`src/rtl/cpu65_pkg.sv`:
```
// Shared types and constants for the cpu65 interrupt logic: interrupt kinds,
// vector low bytes and the interrupt controller state encoding.
package cpu65_pkg;

    typedef enum logic [1:0] {
        KIND_RES = 2'd0,
        KIND_NMI = 2'd1,
        KIND_IRQ = 2'd2,
        KIND_BRK = 2'd3
    } int_kind_e;

    typedef enum logic [1:0] {
        ST_IDLE     = 2'd0,
        ST_RES_HOLD = 2'd1,
        ST_SEQ      = 2'd2,
        ST_WAIT     = 2'd3
    } fsm_state_e;

    localparam logic [7:0] VEC_LO_NMI = 8'hFA;
    localparam logic [7:0] VEC_LO_RES = 8'hFC;
    localparam logic [7:0] VEC_LO_IRQ = 8'hFE;

    // IRQ and BRK share the same vector
    function automatic logic [7:0] vec_base(input int_kind_e kind);
        case (kind)
            KIND_RES: vec_base = VEC_LO_RES;
            KIND_NMI: vec_base = VEC_LO_NMI;
            default:  vec_base = VEC_LO_IRQ;
        endcase
    endfunction

endpackage

```
`src/rtl/pin_sync.sv`:
```
// Two-flop synchronizer for an active-low external pin; resets to the
// inactive (high) level.
module pin_sync (
    input  logic clk,
    input  logic rst,
    input  logic d,
    output logic q
);
    logic [1:0] r_sync;

    always_ff @(posedge clk or posedge rst) begin
        if (rst) r_sync <= 2'b11;
        else     r_sync <= {r_sync[0], d};
    end

    assign q = r_sync[1];

endmodule

```
`src/rtl/interrupt_control.sv`:
```
// RES/NMI/IRQ/BRK arbitration and the 7-step interrupt sequence of a 65C02-style core.
// Define INTC_WAI_EN to include the WAI halt state; otherwise waiting is tied low.
module interrupt_control
    import cpu65_pkg::*;
(
    input  logic       fclk,
    input  logic       reset,
    input  logic       cyc_end,
    input  logic       rdy,
    input  logic       resb,
    input  logic       nmib,
    input  logic       irqb,
    input  logic       sync,
    input  logic       brk_op,
    input  logic       wai_op,
    input  logic       i_flag,
    output logic       seq_active,
    output logic [1:0] int_kind,
    output logic [2:0] seq_step,
    output logic       stack_wr,
    output logic       vp_n,
    output logic [7:0] vec_lo,
    output logic       push_b,
    output logic       set_i_clr_d,
    output logic       waiting
);
    logic w_resb_s, w_nmib_s, w_irqb_s;

    pin_sync u_sync_resb (.clk(fclk), .rst(reset), .d(resb), .q(w_resb_s));
    pin_sync u_sync_nmib (.clk(fclk), .rst(reset), .d(nmib), .q(w_nmib_s));
    pin_sync u_sync_irqb (.clk(fclk), .rst(reset), .d(irqb), .q(w_irqb_s));

    fsm_state_e r_state, w_state_next;
    int_kind_e  r_kind, w_kind_next;
    logic [2:0] r_step, w_step_next;
    logic       r_push_b, w_push_next;
    logic [1:0] r_res_cnt;
    logic       r_nmib_prev, r_nmi_pend, r_set_i;
    logic       w_adv, w_res_qual, w_irq, w_nmi_clr;

    assign w_adv      = cyc_end & rdy;
    // Second consecutive low sample of resb qualifies the reset
    assign w_res_qual = w_adv & ~w_resb_s & (r_res_cnt != 2'd0);
    assign w_irq      = ~w_irqb_s & ~i_flag;
    assign w_nmi_clr  = w_adv && (r_state == ST_SEQ) && (r_step == 3'd5) && (r_kind == KIND_NMI);

    always_ff @(posedge fclk or posedge reset) begin
        if (reset) begin
            r_res_cnt <= 2'd2;
        end else if (w_adv) begin
            if (w_resb_s)                 r_res_cnt <= 2'd0;
            else if (r_res_cnt != 2'd2)   r_res_cnt <= r_res_cnt + 2'd1;
        end
    end

    // Edge latch runs every fclk so an NMI edge is never lost while rdy is low
    always_ff @(posedge fclk or posedge reset) begin
        if (reset) begin
            r_nmib_prev <= 1'b1;
            r_nmi_pend  <= 1'b0;
        end else begin
            r_nmib_prev <= w_nmib_s;
            if (r_nmib_prev & ~w_nmib_s) r_nmi_pend <= 1'b1;
            else if (w_nmi_clr)          r_nmi_pend <= 1'b0;
        end
    end

    always_ff @(posedge fclk or posedge reset) begin
        if (reset) begin
            r_state  <= ST_RES_HOLD;
            r_kind   <= KIND_RES;
            r_step   <= 3'd0;
            r_push_b <= 1'b0;
            r_set_i  <= 1'b0;
        end else begin
            r_state  <= w_state_next;
            r_kind   <= w_kind_next;
            r_step   <= w_step_next;
            r_push_b <= w_push_next;
            r_set_i  <= w_adv && (r_state == ST_SEQ) && (r_step == 3'd6) && !w_res_qual;
        end
    end

    always_comb begin
        w_state_next = r_state;
        w_kind_next  = r_kind;
        w_step_next  = r_step;
        w_push_next  = r_push_b;
        if (w_res_qual) begin
            w_state_next = ST_RES_HOLD;
            w_kind_next  = KIND_RES;
            w_step_next  = 3'd0;
            w_push_next  = 1'b0;
        end else if (w_adv) begin
            case (r_state)
                ST_RES_HOLD: begin
                    w_state_next = ST_SEQ;
                    w_kind_next  = KIND_RES;
                    w_step_next  = 3'd0;
                    w_push_next  = 1'b0;
                end
                ST_IDLE: begin
                    if (sync) begin
                        w_step_next = 3'd0;
                        w_push_next = 1'b0;
                        if (r_nmi_pend) begin
                            w_state_next = ST_SEQ;
                            w_kind_next  = KIND_NMI;
                        end else if (w_irq) begin
                            w_state_next = ST_SEQ;
                            w_kind_next  = KIND_IRQ;
                        end else if (brk_op) begin
                            w_state_next = ST_SEQ;
                            w_kind_next  = KIND_BRK;
                            w_push_next  = 1'b1;
`ifdef INTC_WAI_EN
                        end else if (wai_op) begin
                            w_state_next = ST_WAIT;
`endif
                        end else begin
                            w_push_next = r_push_b;
                        end
                    end
                end
                ST_SEQ: begin
                    if (r_step == 3'd6) begin
                        w_state_next = ST_IDLE;
                        w_step_next  = 3'd0;
                    end else begin
                        w_step_next = r_step + 3'd1;
                        // NMI hijacks an IRQ/BRK before the vector fetch; push_b is left alone
                        if (r_nmi_pend && (r_step <= 3'd4) && (r_kind != KIND_RES))
                            w_kind_next = KIND_NMI;
                    end
                end
`ifdef INTC_WAI_EN
                ST_WAIT: begin
                    if (r_nmi_pend) begin
                        w_state_next = ST_SEQ;
                        w_kind_next  = KIND_NMI;
                        w_step_next  = 3'd0;
                        w_push_next  = 1'b0;
                    end else if (~w_irqb_s) begin
                        w_state_next = i_flag ? ST_IDLE : ST_SEQ;
                        w_kind_next  = i_flag ? r_kind : KIND_IRQ;
                        w_step_next  = 3'd0;
                        w_push_next  = i_flag ? r_push_b : 1'b0;
                    end
                end
`endif
                default: w_state_next = ST_IDLE;
            endcase
        end
    end

    always_comb begin
        seq_active = (r_state == ST_SEQ);
        stack_wr   = seq_active && (r_kind != KIND_RES) && (r_step >= 3'd2) && (r_step <= 3'd4);
        vp_n       = !(seq_active && (r_step >= 3'd5));
        vec_lo     = vec_base(r_kind) | {7'd0, seq_active && (r_step == 3'd6)};
`ifdef INTC_WAI_EN
        waiting    = (r_state == ST_WAIT);
`else
        waiting    = 1'b0;
`endif
    end

`ifndef INTC_WAI_EN
    logic w_unused_wai;
    assign w_unused_wai = wai_op;
`endif

    assign int_kind    = r_kind;
    assign seq_step    = r_step;
    assign push_b      = r_push_b;
    assign set_i_clr_d = r_set_i;

endmodule

```
`config.mk`:
```
export PLATFORM = ihp-sg13g2
export DESIGN_NAME = interrupt_control
export DESIGN_NICKNAME = d
export VERILOG_FILES = /design/src/rtl/cpu65_pkg.sv /design/src/rtl/pin_sync.sv /design/src/rtl/interrupt_control.sv
export SDC_FILE = /design/constraint.sdc
export NUM_CORES = 1
export LEC_CHECK = 0
export BUFFER_PORTS_ARGS = -buffer_cell sg13g2_buf_2
export CAP_MARGIN = 10
export CORE_MARGIN = 20
export CORE_UTILIZATION = 40
export CTS_CLUSTER_DIAMETER = 80
export CTS_CLUSTER_SIZE = 7
export DETAILED_ROUTE_END_ITERATION = 8
export GPL_ROUTABILITY_DRIVEN = 0
export PLACE_DENSITY = 0.77
export REMOVE_ABC_BUFFERS = 1
export SLEW_MARGIN = 20
export SYNTH_ARGS = -nofsm -noshare
export SYNTH_HDL_FRONTEND = slang
export SYNTH_SLANG_ARGS = --single-unit
```
`constraint.sdc`:
```
create_clock -name fclk -period 1.12 [get_ports fclk]
set_input_delay 0.056 -clock fclk [delete_from_list [all_inputs] [get_ports fclk]]
set_output_delay 0.056 -clock fclk [all_outputs]
set_load 0.05 [all_outputs]
```
Word level (Yosys, flattened, before mapping)
Index checks and enable logic that the tools add are counted.

Register bits: 19. Bits of input ports: 11. Output and inout bits: 19. Word-level logic and storage cells: 99.

Add/subtract/negate cells: 2. Order comparisons: 3. Eq/ne operators: 11. Mux-type cells: 34. Bitwise logic cells: 10. Reductions and logical operators: 28.

Operator list (number): two-way mux 2 bit (17); logical AND 1 bit (12); two-way mux 3 bit (4); case mux 2 bit (3 select lines) (2); nonzero test 2 bit (5); case mux 3 bit (3 select lines) (1); two-way mux 1 bit (8); OR 8 x 1 -> 8 bit (1); AND reduction 4 bit (2); equality test 3 bit (second input constant) (2); inequality test 3 x 1 -> 1 bit (second input constant) (2); inequality test 3 bit (second input constant) (2); case mux 3 bit (2 select lines) (1); AND reduction 6 bit (1); bitwise AND 1 bit (5); inequality test 5 bit (second input constant) (1); equality test 2 x 1 -> 1 bit (second input constant) (2); logical NOT 2 bit (2); NOT 1 bit (4); nonzero test 4 bit (1); adder 3 x 1 -> 3 bit (second input constant) (1); >= comparator 3 x 2 -> 1 bit (second input constant) (1); >= comparator 3 bit (second input constant) (1); <= comparator 3 bit (second input constant) (1); 8 further kinds (9).

Depth between registers and ports, before layout
Gate-level depths: netlist (run 1).

Depth after elaboration: 8. Depth in mapped cells: 6.

By module
From an unflattened synthesis (run 1), not the netlist that was laid out.

Cells, all modules: 110. Area, all modules: 1763.5 µm².

By module, submodules not included: interrupt_control (times used 1, cells each 95, area each 1404.3 µm²); pin_sync (times used 3, cells each 5, area each 119.8 µm²).

Worst setup path after synthesis (run 1)
Ideal clock, no wire load.

Path kind: register to register. Start point: register r_kind[1] (netlist: int_kind[1]). End point: register r_kind[1] (netlist: int_kind[1]). Setup time: 0.123 ns. Arrival time: 1.099 ns. Required time: 0.997 ns. Setup slack: -0.102 ns. Cell stages (with the launch flop): 6. Path buffers: 0. Cell sequence: dfrbpq_1 or2_1 nand4_1 a221oi_1 nand2b_1 a21oi_1.

Cells in the longest elaborated chain, start to end: 4.

Ends and longest elaborated chain: from (decl) (RTL line interrupt_control.sv:34) `int_kind_e r_kind, w_kind_next;`; from (signal assigned) (RTL line interrupt_control.sv:77) `r_kind <= w_kind_next;`; nonzero test 2 bit (RTL line interrupt_control.sv:132) `if (r_nmi_pend && (r_step <= 3'd4) && (r_kind != KIND_RES))`; logical AND 1 bit (RTL line interrupt_control.sv:132); inequality test 3 x 1 -> 1 bit (no line); AND reduction 6 bit (no line).

Every way passes these cells. A chain may end at the register's enable or synchronous reset.

Worst setup path after layout (run 1)
Start point: register r_state[1]. End point: output vec_lo[0].

Cells in the longest elaborated chain, start to end: 3.

Ends and longest elaborated chain: from (decl) (RTL line interrupt_control.sv:33) `fsm_state_e r_state, w_state_next;`; from (signal assigned) (RTL line interrupt_control.sv:76) `r_state <= w_state_next;`; equality test 2 bit (RTL line interrupt_control.sv:157) `seq_active = (r_state == ST_SEQ);`; logical AND 1 bit (RTL line interrupt_control.sv:160) `vec_lo = vec_base(r_kind) | {7'd0, seq_active && (r_step == 3'd6)};`; OR 8 x 1 -> 8 bit (RTL line interrupt_control.sv:160); to (decl) (RTL line interrupt_control.sv:22) `output logic [7:0] vec_lo,`.

Every way passes these cells.

==> reports/metrics.csv, run 1 <==
metric,value,unit
viasPerCell,5.45,
synthCells,107,
drc,0,
worst_ep_required_time,1.06,ns
powerDensity,1040,nW/um2
slowest_stage,dfrbpq_2,
worst_path_largest_cell_delay,0.22,ns
drv_fanout,0,
synth_warnings,1,
grtUsageTotal,0.0428,
avgSynthCellArea,15.8,um2
rows,16,
hold_viol_final,0,
cts_made_buffers,5,
synthesis.area,1690,um2
core_area,3920,um2
place_hpwl,2450,um
post-route-util,0.514,
end_kind,primary output,
n_fill_cell,249,
clock-sinks,19,
rr_startpoint,seq_step[0],
cts_root_buf,buf_2,
finalSetupViolCount,0,
drv_cap,0,
fin_nets,153,
crit_chain,buf_1 -> and2_2 -> nand2_2 -> nor2_1 -> buf_4,
hold_depth,3,
synth_sequential_area_ratio,0.550,
outcome,"finished, final reports clean",
drv_slew,0,
antenna_found_initial,0,
cts_tree,built,
max_slew_margin,0.905,
io_buffers,22,
multi_input_area,630,um2
grt_max_degree,9,
path_delay_family,simple AND/OR/NAND/NOR gates,
finalCritPeriodShare,0.904,
min_from,cyc_end,
cp_num_cells,5,
totalWireLength,3060,um
grt_overflow,0,
max-clock-path-buffers,2,
drive_gt1_frac,0.227,
layout_commonest_cell,buf_2,
diodes,0,
first_global_vias,780,
seq_area,933,um2
setup_tns,0,ns
die-area,11000,um2
peakVddDrop,6.61,mV
max_clock_freq,987,MHz
chipHeight,105,um
p_leak,124,nW
initial_core_util,0.431,
grt_pass1_wl,4980,um
start_kind,register,
crit_arrival,0.96,ns
dieWidth,105,um
synth_cell_types,22,
startpoint,r_state[1],
num_io_pins,30,
htree_levels,2,
path_buf_inv,2,
post-route-min-period,1.01,ns
num_vias,769,
worst_pin_slew,0.238,ns
dpl_cell_area,1900,um2
cp_max_fo,7,
taps,0,
clkTransAtPathRegs,0.06,ns
clock_latency,0.19,ns
final_cell_mix,"buf_2, dfrbpq_1, o21ai_1",
yosys_register_bits,19,
hold_path.class,in2reg,
drt_iter0_drc,62,
worst_r2r_path_depth,6,
first_pass_iters,3,
detail-route-antenna-nets,0,
skew,0.00420,ns
setup.worst_path.class,reg2out,
syn2layout_area_growth,19.2,%
final_area,2020,um2
wl_per_cell,21.7,um
[what timing repair did]
action	CTS	global route
hold endpoints to repair	3	0
resized for setup	1	5
setup buffers	0	0
endpoints found under the setup margin	2	3
hold buffers	3	0
[logic make-up (layout without fill, tap and decap cells)]
logic type	Yosys count	in the layout	share of synthesized area
and+or+nand+nor	47	47	0.246
AOI/OAI and AO/OA	22	22	0.123
DFF	19	19	0.550
buffers and inverters	17	47	0.0719
other	2	6	0.00858
[per-layer routing]
layer,vias to the layer above,routed length (um),global-route usage
Metal5,-,0,0
Metal4,0,41,0
Metal3,8,1350,0.0637
Metal2,334,1670,0.114
Metal1,427,-,-
[state kept, by name (all words and copies together), names as in the netlist]
register	cells
u_sync_irqb.r_sync	2
set_i_clr_d	1
r_nmi_pend	1
r_res_cnt	2
push_b	1
u_sync_resb.r_sync	2
int_kind	2
seq_step	3
r_state	2
r_nmib_prev	1
u_sync_nmib.r_sync	2
[per-stage QoR]
| stage | setup slack [ns] | hold slack, ns | power, W | cells |
|---|---|---|---|---|
| after CTS | 0.00760 | 0.0836 | 0.00209 | 141 |
| after global placement | 0.185 | 0.164 | 0.00183 | 132 |
| after global routing | -0.000720 | 0.0969 | 0.00220 | 141 |
| final | 0.107 | 0.0916 | 0.00209 | 141 |
| after floorplan | -0.102 | 0.107 | 0.00163 | 104 |
| after detailed placement | 0.159 | 0.166 | 0.00185 | 132 |
[synthesized netlist by cell type]
master | instances | area share
or2_1 | 2 | 0.011
dfrbpq_1 | 19 | 0.55
nor3_1 | 3 | 0.016
nand4_1 | 4 | 0.026
buf_8 | 1 | 0.014
tielo | 1 | 0.0043
and3_1 | 2 | 0.015
nand3_1 | 3 | 0.016
nand2b_1 | 7 | 0.038
nor2b_1 | 5 | 0.027
a21o_1 | 1 | 0.0075
a221oi_1 | 1 | 0.0086
nor2_1 | 8 | 0.034
a21oi_1 | 8 | 0.043
and2_1 | 3 | 0.016
o21ai_1 | 12 | 0.064
tiehi | 1 | 0.0043
buf_1 | 6 | 0.026
and2_2 | 1 | 0.0064
inv_1 | 10 | 0.032
nand2_1 | 8 | 0.034
nor4_1 | 1 | 0.0064
[area by class of cell]
type / instances / share of cell area
sequential: 19 / 0.463
multi-input combinational: 69 / 0.312
timing repair buffer: 31 / 0.151
inverter: 10 / 0.0270
clock buffer: 5 / 0.0225
tie: 6 / 0.0216
clock inverter: 1 / 0.00270
[power by group]
part	total (W)	switching [W]	internal, W
combinational	0.000758	0.000514	0.000245
sequential	0.00110	0.0000572	0.00105
clock	0.000226	0.000135	0.0000912
[path summary, 6_finish.rpt]
check                                        end  slack (ns)
hold reg to reg            u_sync_irqb.r_sync[1]        0.20
setup / recovery                       vec_lo[0]        0.11
hold / removal                       set_i_clr_d        0.09
setup reg to reg                      r_nmi_pend        0.13
max in group asynchronous            r_nmib_prev        0.69
min in group asynchronous  u_sync_irqb.r_sync[1]        0.14
[worst min-delay path, cell delays in order]
cell and delay (ns):
buf_2 0.06, nand2_1 0.07, nor4_1 0.06
Power figures use the tool's default switching activity.
==> run 2: changes to the inputs <==
--- a/config.mk
+++ b/config.mk
@@ -5,14 +5,14 @@
 export SDC_FILE = /design/constraint.sdc
 export NUM_CORES = 1
 export LEC_CHECK = 0
+export ABC_AREA = 1
 export BUFFER_PORTS_ARGS = -buffer_cell sg13g2_buf_2
 export CAP_MARGIN = 10
 export CORE_MARGIN = 20
 export CORE_UTILIZATION = 40
 export CTS_CLUSTER_DIAMETER = 80
-export CTS_CLUSTER_SIZE = 7
+export CTS_CLUSTER_SIZE = 8
 export DETAILED_ROUTE_END_ITERATION = 8
-export GPL_ROUTABILITY_DRIVEN = 0
 export PLACE_DENSITY = 0.77
 export REMOVE_ABC_BUFFERS = 1
 export SLEW_MARGIN = 20
==> run 2 against run 1 <==
- synthesized cell count rose by 7.5%
- critical path depth rose by 4
- final cell count is 12% higher
- flip-flop and latch count is the same
- non-clock buffer count grew 8
- sequential power is essentially flat
- largest cell class unchanged
- highest routed layer unchanged
==> reports/metrics.csv, run 2 <==
metric,value,unit
setup_slack,0.0415,ns
max-clock-path-buffers,2,
placed_cells,144,
globalplace.congestion,0.515,
powerDensity,944,nW/um2
drv_cap,0,
num_vias,802,
fin_nets,170,
synth_cell_types,19,
finalCritPeriodShare,0.963,
grt_pass1_wl,4760,um
synth_warnings,1,
drv_fanout,0,
yosys_register_bits,19,
grt_overflow,0,
chipHeight,105,um
outcome,"finished, final reports clean",
die-area,11000,um2
totalWireLength,3230,um
synthTopCellsByCount,"nand2_1, dfrbpq_1, inv_1",
synth_top_area_frac,0.552,
total_power,0.00198,W
instances_no_fill,158,
p_leak,120,nW
ys_top_cells_by_area,"dfrbpq_1, nand2_1, inv_1, o21ai_1, nand3_1",
viasPerCell,5.08,
cts_tree,built,
hold_path.class,in2reg,
cts_root_buf,buf_2,
yosysTopAreaCell,dfrbpq_1,
dieWidth,105,um
num_io_pins,30,
clock-sinks,19,
max_clock_freq,927,MHz
worst_pin_slew,0.201,ns
peakVddDrop,10.1,mV
taps,0,
drc,0,
grt_max_degree,8,
first_pass_iters,4,
grtUsageTotal,0.0415,
detail-route-antenna-nets,0,
finalSetupViolCount,0,
max_slew_margin,0.920,
ys.flop_type,dfrbpq_1,
layout_commonest_cell,buf_2,
htree_levels,2,
crit_arrival,1.16,ns
syn2layout_area_growth,24.3,%
setup_tns,0,ns
drive_gt1_frac,0.241,
synth_sequential_area_ratio,0.552,
worst_ep_required_time,1.20,ns
skew,0.00443,ns
synthCells,115,
final_cell_mix,"buf_2, nand2_1, inv_1",
place_hpwl,2560,um
first_global_vias,750,
end_kind,register,
synthesis.area,1690,um2
hold_viol_final,0,
synth.most_common_cell,nand2_1,
avgSynthCellArea,14.7,um2
rows,16,
setup.worst_path.class,reg2reg,
core_area,3890,um2
diodes,0,
clkTransAtPathRegs,0.06,ns
rrSetupSlack,0.04,ns
n_fill_cell,236,
preCtsSetupSlack,-0.000437,ns
antenna_found_initial,0,
drt_iter0_drc,39,
clock_latency,0.19,ns
io_buffers,22,
dpl_cell_area,1940,um2
cp_max_fo,6,
start_kind,register,
post-route-min-period,1.08,ns
largest_register_ffs,3,
cts_made_buffers,5,
drv_slew,0,
final_area,2100,um2
wl_per_cell,20.4,um
initial_core_util,0.433,
## run 2: cell types whose count changed after synthesis, moves of 3 or more
cell	change
nand2_1	+18
inv_1	+9
a21oi_1	-6
o21ai_1	-4
and2_1	-3
nand2b_1	-3
nand3_1	+3
## run 2: cell families after synthesis
group,Yosys count,synth area share
compound gates,12,0.0689
buf+inv,25,0.0872
flops,19,0.552
other cells,2,0.00861
simple gates,57,0.283
## run 2: final timing paths
check                                 startpoint               endpoint  cells after the start
max                                 r_res_cnt[0]            seq_step[2]                      9
min                                       brk_op                 push_b                      3
max reg2reg                         r_res_cnt[0]            seq_step[2]                      9
min reg2reg                u_sync_resb.r_sync[0]  u_sync_resb.r_sync[1]                      0
max in group asynchronous                  reset                 push_b                      3
min in group asynchronous                  reset             r_nmi_pend                      2
## run 2: cell type report
type	count	area [um2]	area share
inverter	19	105	0.0502
tie	6	43.5	0.0208
sequential	19	934	0.446
clock inverter	1	5.44	0.00260
timing repair buffer	39	354	0.169
clock buffer	5	45.4	0.0216
multi-input combinational	69	608	0.290
## run 2: routing by layer
metal | vias up | track usage | wire (um)
Metal1 | 455 | - | -
Metal2 | 334 | 0.114 | 1790
Metal3 | 13 | 0.0597 | 1360
Metal4 | 0 | 0 | 83
Metal5 | - | 0 | 0
## run 2: where the power goes
group / internal (W) / total, W / switching (W)
combinational: 0.000195 / 0.000630 / 0.000435
sequential: 0.00104 / 0.00112 / 0.0000758
clock: 0.0000913 / 0.000232 / 0.000141
total: 0.00133 / 0.00198 / 0.000652
## run 2: repair_timing
| action | CTS | global route |
|---|---|---|
| setup buffers | 1 | 4 |
| pin swaps | 1 | 1 |
| resized for setup | 0 | 7 |
| setup endpoints to repair | 1 | 8 |
| endpoints found under the hold margin | 3 | 0 |
| hold buffers | 3 | 0 |
## run 2: per-stage QoR
stage | hold WS, ns | utilization
final | 0.0593 | 0.539
after CTS | 0.0573 | 0.526
after global routing | 0.0584 | 0.539
after global placement | 0.164 | 0.498
after floorplan | 0.107 | -
after detailed placement | 0.165 | 0.498
## run 2: worst max-delay path: stages (launching register included)
cell and delay [ns]:
dfrbpq_2 0.20, inv_1 0.04, nand2_2 0.04, nor2b_2 0.19, nor2_2 0.09, a21oi_2 0.09, o21ai_1 0.07, buf_2 0.11
nand2b_1 0.09, nand2_1 0.04
==> run 3: changes to the inputs <==
--- a/config.mk
+++ b/config.mk
@@ -15,6 +15,7 @@
 export DETAILED_ROUTE_END_ITERATION = 8
 export PLACE_DENSITY = 0.77
 export REMOVE_ABC_BUFFERS = 1
+export SETUP_SLACK_MARGIN = 0.2
 export SLEW_MARGIN = 20
 export SYNTH_ARGS = -nofsm -noshare
 export SYNTH_HDL_FRONTEND = slang
==> run 3 against run 2 <==
- total power up 5.1%
- clock power is essentially flat
- maximum frequency grew 6.4%
- utilization rose by 4.0 points
- sequential share of layout area fell by 2.8 points
- clock skew is 0.0012 ns higher
- first-iteration DRC count rose by 49%
- largest power group unchanged
==> reports/metrics.csv, run 3 (synthesis results as in run 2) <==
metric,value,unit
hold_depth,3,
max_clock_freq,987,MHz
num_vias,873,
htree_levels,2,
peakVddDrop,8.15,mV
p_leak,114,nW
num_io_pins,30,
layout_commonest_cell,buf_2,
core_area,3890,um2
total_power,0.00208,W
chipHeight,105,um
globalplace.congestion,0.515,
grtUsageTotal,0.0436,
drv_fanout,0,
largest_register_ffs,3,
die-area,11000,um2
placed_cells,144,
grt_setup_unrepaired,yes,
finalCritPeriodShare,0.905,
hold_path.class,in2reg,
detail-route-antenna-nets,0,
dieWidth,105,um
antenna_found_initial,0,
clock_latency,0.19,ns
wl_per_cell,20.4,um
skew,0.00566,ns
max_slew_margin,0.920,
place_hpwl,2560,um
worst_r2r_path_depth,9,
fin_nets,180,
final_cell_mix,"buf_2, nand2_1, buf_1",
diodes,0,
cts_root_buf,buf_2,
post-route-min-period,1.01,ns
cp_max_fo,6,
drc,0,
rows,16,
hold_viol_final,0,
clkTransAtPathRegs,0.06,ns
first_global_vias,800,
grt_overflow,0,
end_kind,register,
initial_core_util,0.433,
drive_gt1_frac,0.292,
instances_no_fill,168,
viasPerCell,5.20,
cts_made_buffers,5,
grt_max_degree,8,
grt_pass1_wl,5050,um
start_kind,register,
cts_tree,built,
n_fill_cell,221,
preCtsSetupSlack,-0.000437,ns
clock-sinks,19,
max-clock-path-buffers,2,
totalWireLength,3430,um
first_pass_iters,4,
syn2layout_area_growth,33.6,%
worst_pin_slew,0.201,ns
crit_arrival,1.09,ns
drt_iter0_drc,58,
setup.worst_path.class,reg2reg,
io_buffers,22,
finalSetupViolCount,0,
powerDensity,923,nW/um2
setup_slack,0.106,ns
worst_ep_required_time,1.20,ns
drv_cap,0,
taps,0,
outcome,"finished, final reports clean",
drv_slew,0,
-- run 3: cell types whose count changed in the layout (fill, tap and decap cells not counted), moves of 2 or more --
cell      previous run  this run
dfrbpq_1            17        14
nor2_2               1         4
buf_8                0         3
nand2_2              1         4
dfrbpq_2             2         5
buf_1               12        21
nor2_1               6         3
nand2_1             25        22
buf_2               29        27
-- run 3: layout make-up --
| type | count | area (um2) | area share |
|---|---|---|---|
| tie | 6 | 43.5 | 0.0193 |
| inverter | 19 | 103 | 0.0459 |
| sequential | 19 | 940 | 0.417 |
| timing repair buffer | 49 | 472 | 0.210 |
| multi-input combinational | 69 | 642 | 0.285 |
| clock buffer | 5 | 45.4 | 0.0201 |
| clock inverter | 1 | 5.44 | 0.00242 |
-- run 3: worst max-delay path, cell delays in order (launching register included) --
cell and delay [ns]:
dfrbpq_2 0.20, inv_1 0.04, nand2_2 0.04, nor2b_2 0.16, nor2_2 0.07, a21oi_2 0.09
o21ai_1 0.06, buf_2 0.11, nand2b_1 0.09, nand2_1 0.04
-- run 3: routing by layer --
| metal | GRT usage | part of all wire | wire, um | up-vias |
|---|---|---|---|---|
| Metal2 | 0.119 | 0.55 | 1890 | 370 |
| Metal4 | 0 | 0.042 | 145 | 0 |
| Metal1 | - | - | - | 478 |
| Metal3 | 0.0634 | 0.41 | 1390 | 25 |
| Metal5 | 0 | 0 | 0 | - |
-- run 3: power by group --
part           switching [W]  internal [W]
sequential         0.0000627       0.00105
combinational       0.000494      0.000242
clock               0.000140     0.0000913
-- run 3: timing repair --
action	4_1_cts	5_1_grt
cloned	0	0
setup buffers	11	4
resized for setup	12	12
pin swaps	9	4
setup endpoints to repair	10	11
hold buffers	3	0
endpoints found under the hold margin	3	0
-- run 3: path summary, 6_finish.rpt --
check                                       from                    end  slack [ns]
max                                 r_res_cnt[0]            seq_step[2]        0.11
min                                       brk_op                 push_b        0.05
max reg2reg                         r_res_cnt[0]            seq_step[2]        0.11
min reg2reg                u_sync_resb.r_sync[0]  u_sync_resb.r_sync[1]        0.20
max in group asynchronous                  reset                 push_b        0.65
min in group asynchronous                  reset            seq_step[2]        0.20
-- run 3: through the flow --
stage           util  setup TNS, ns  instance area (um2)  hold WS, ns
6_report       0.579              0                 2250       0.0517
5_1_grt        0.579              0                 2250       0.0517
4_1_cts        0.557              0                 2170       0.0509
3_5_place_dp   0.498      -0.000437                 1940        0.165
3_3_place_gp   0.498              0                 1940        0.164
2_1_floorplan      -         -0.219                 1670        0.107
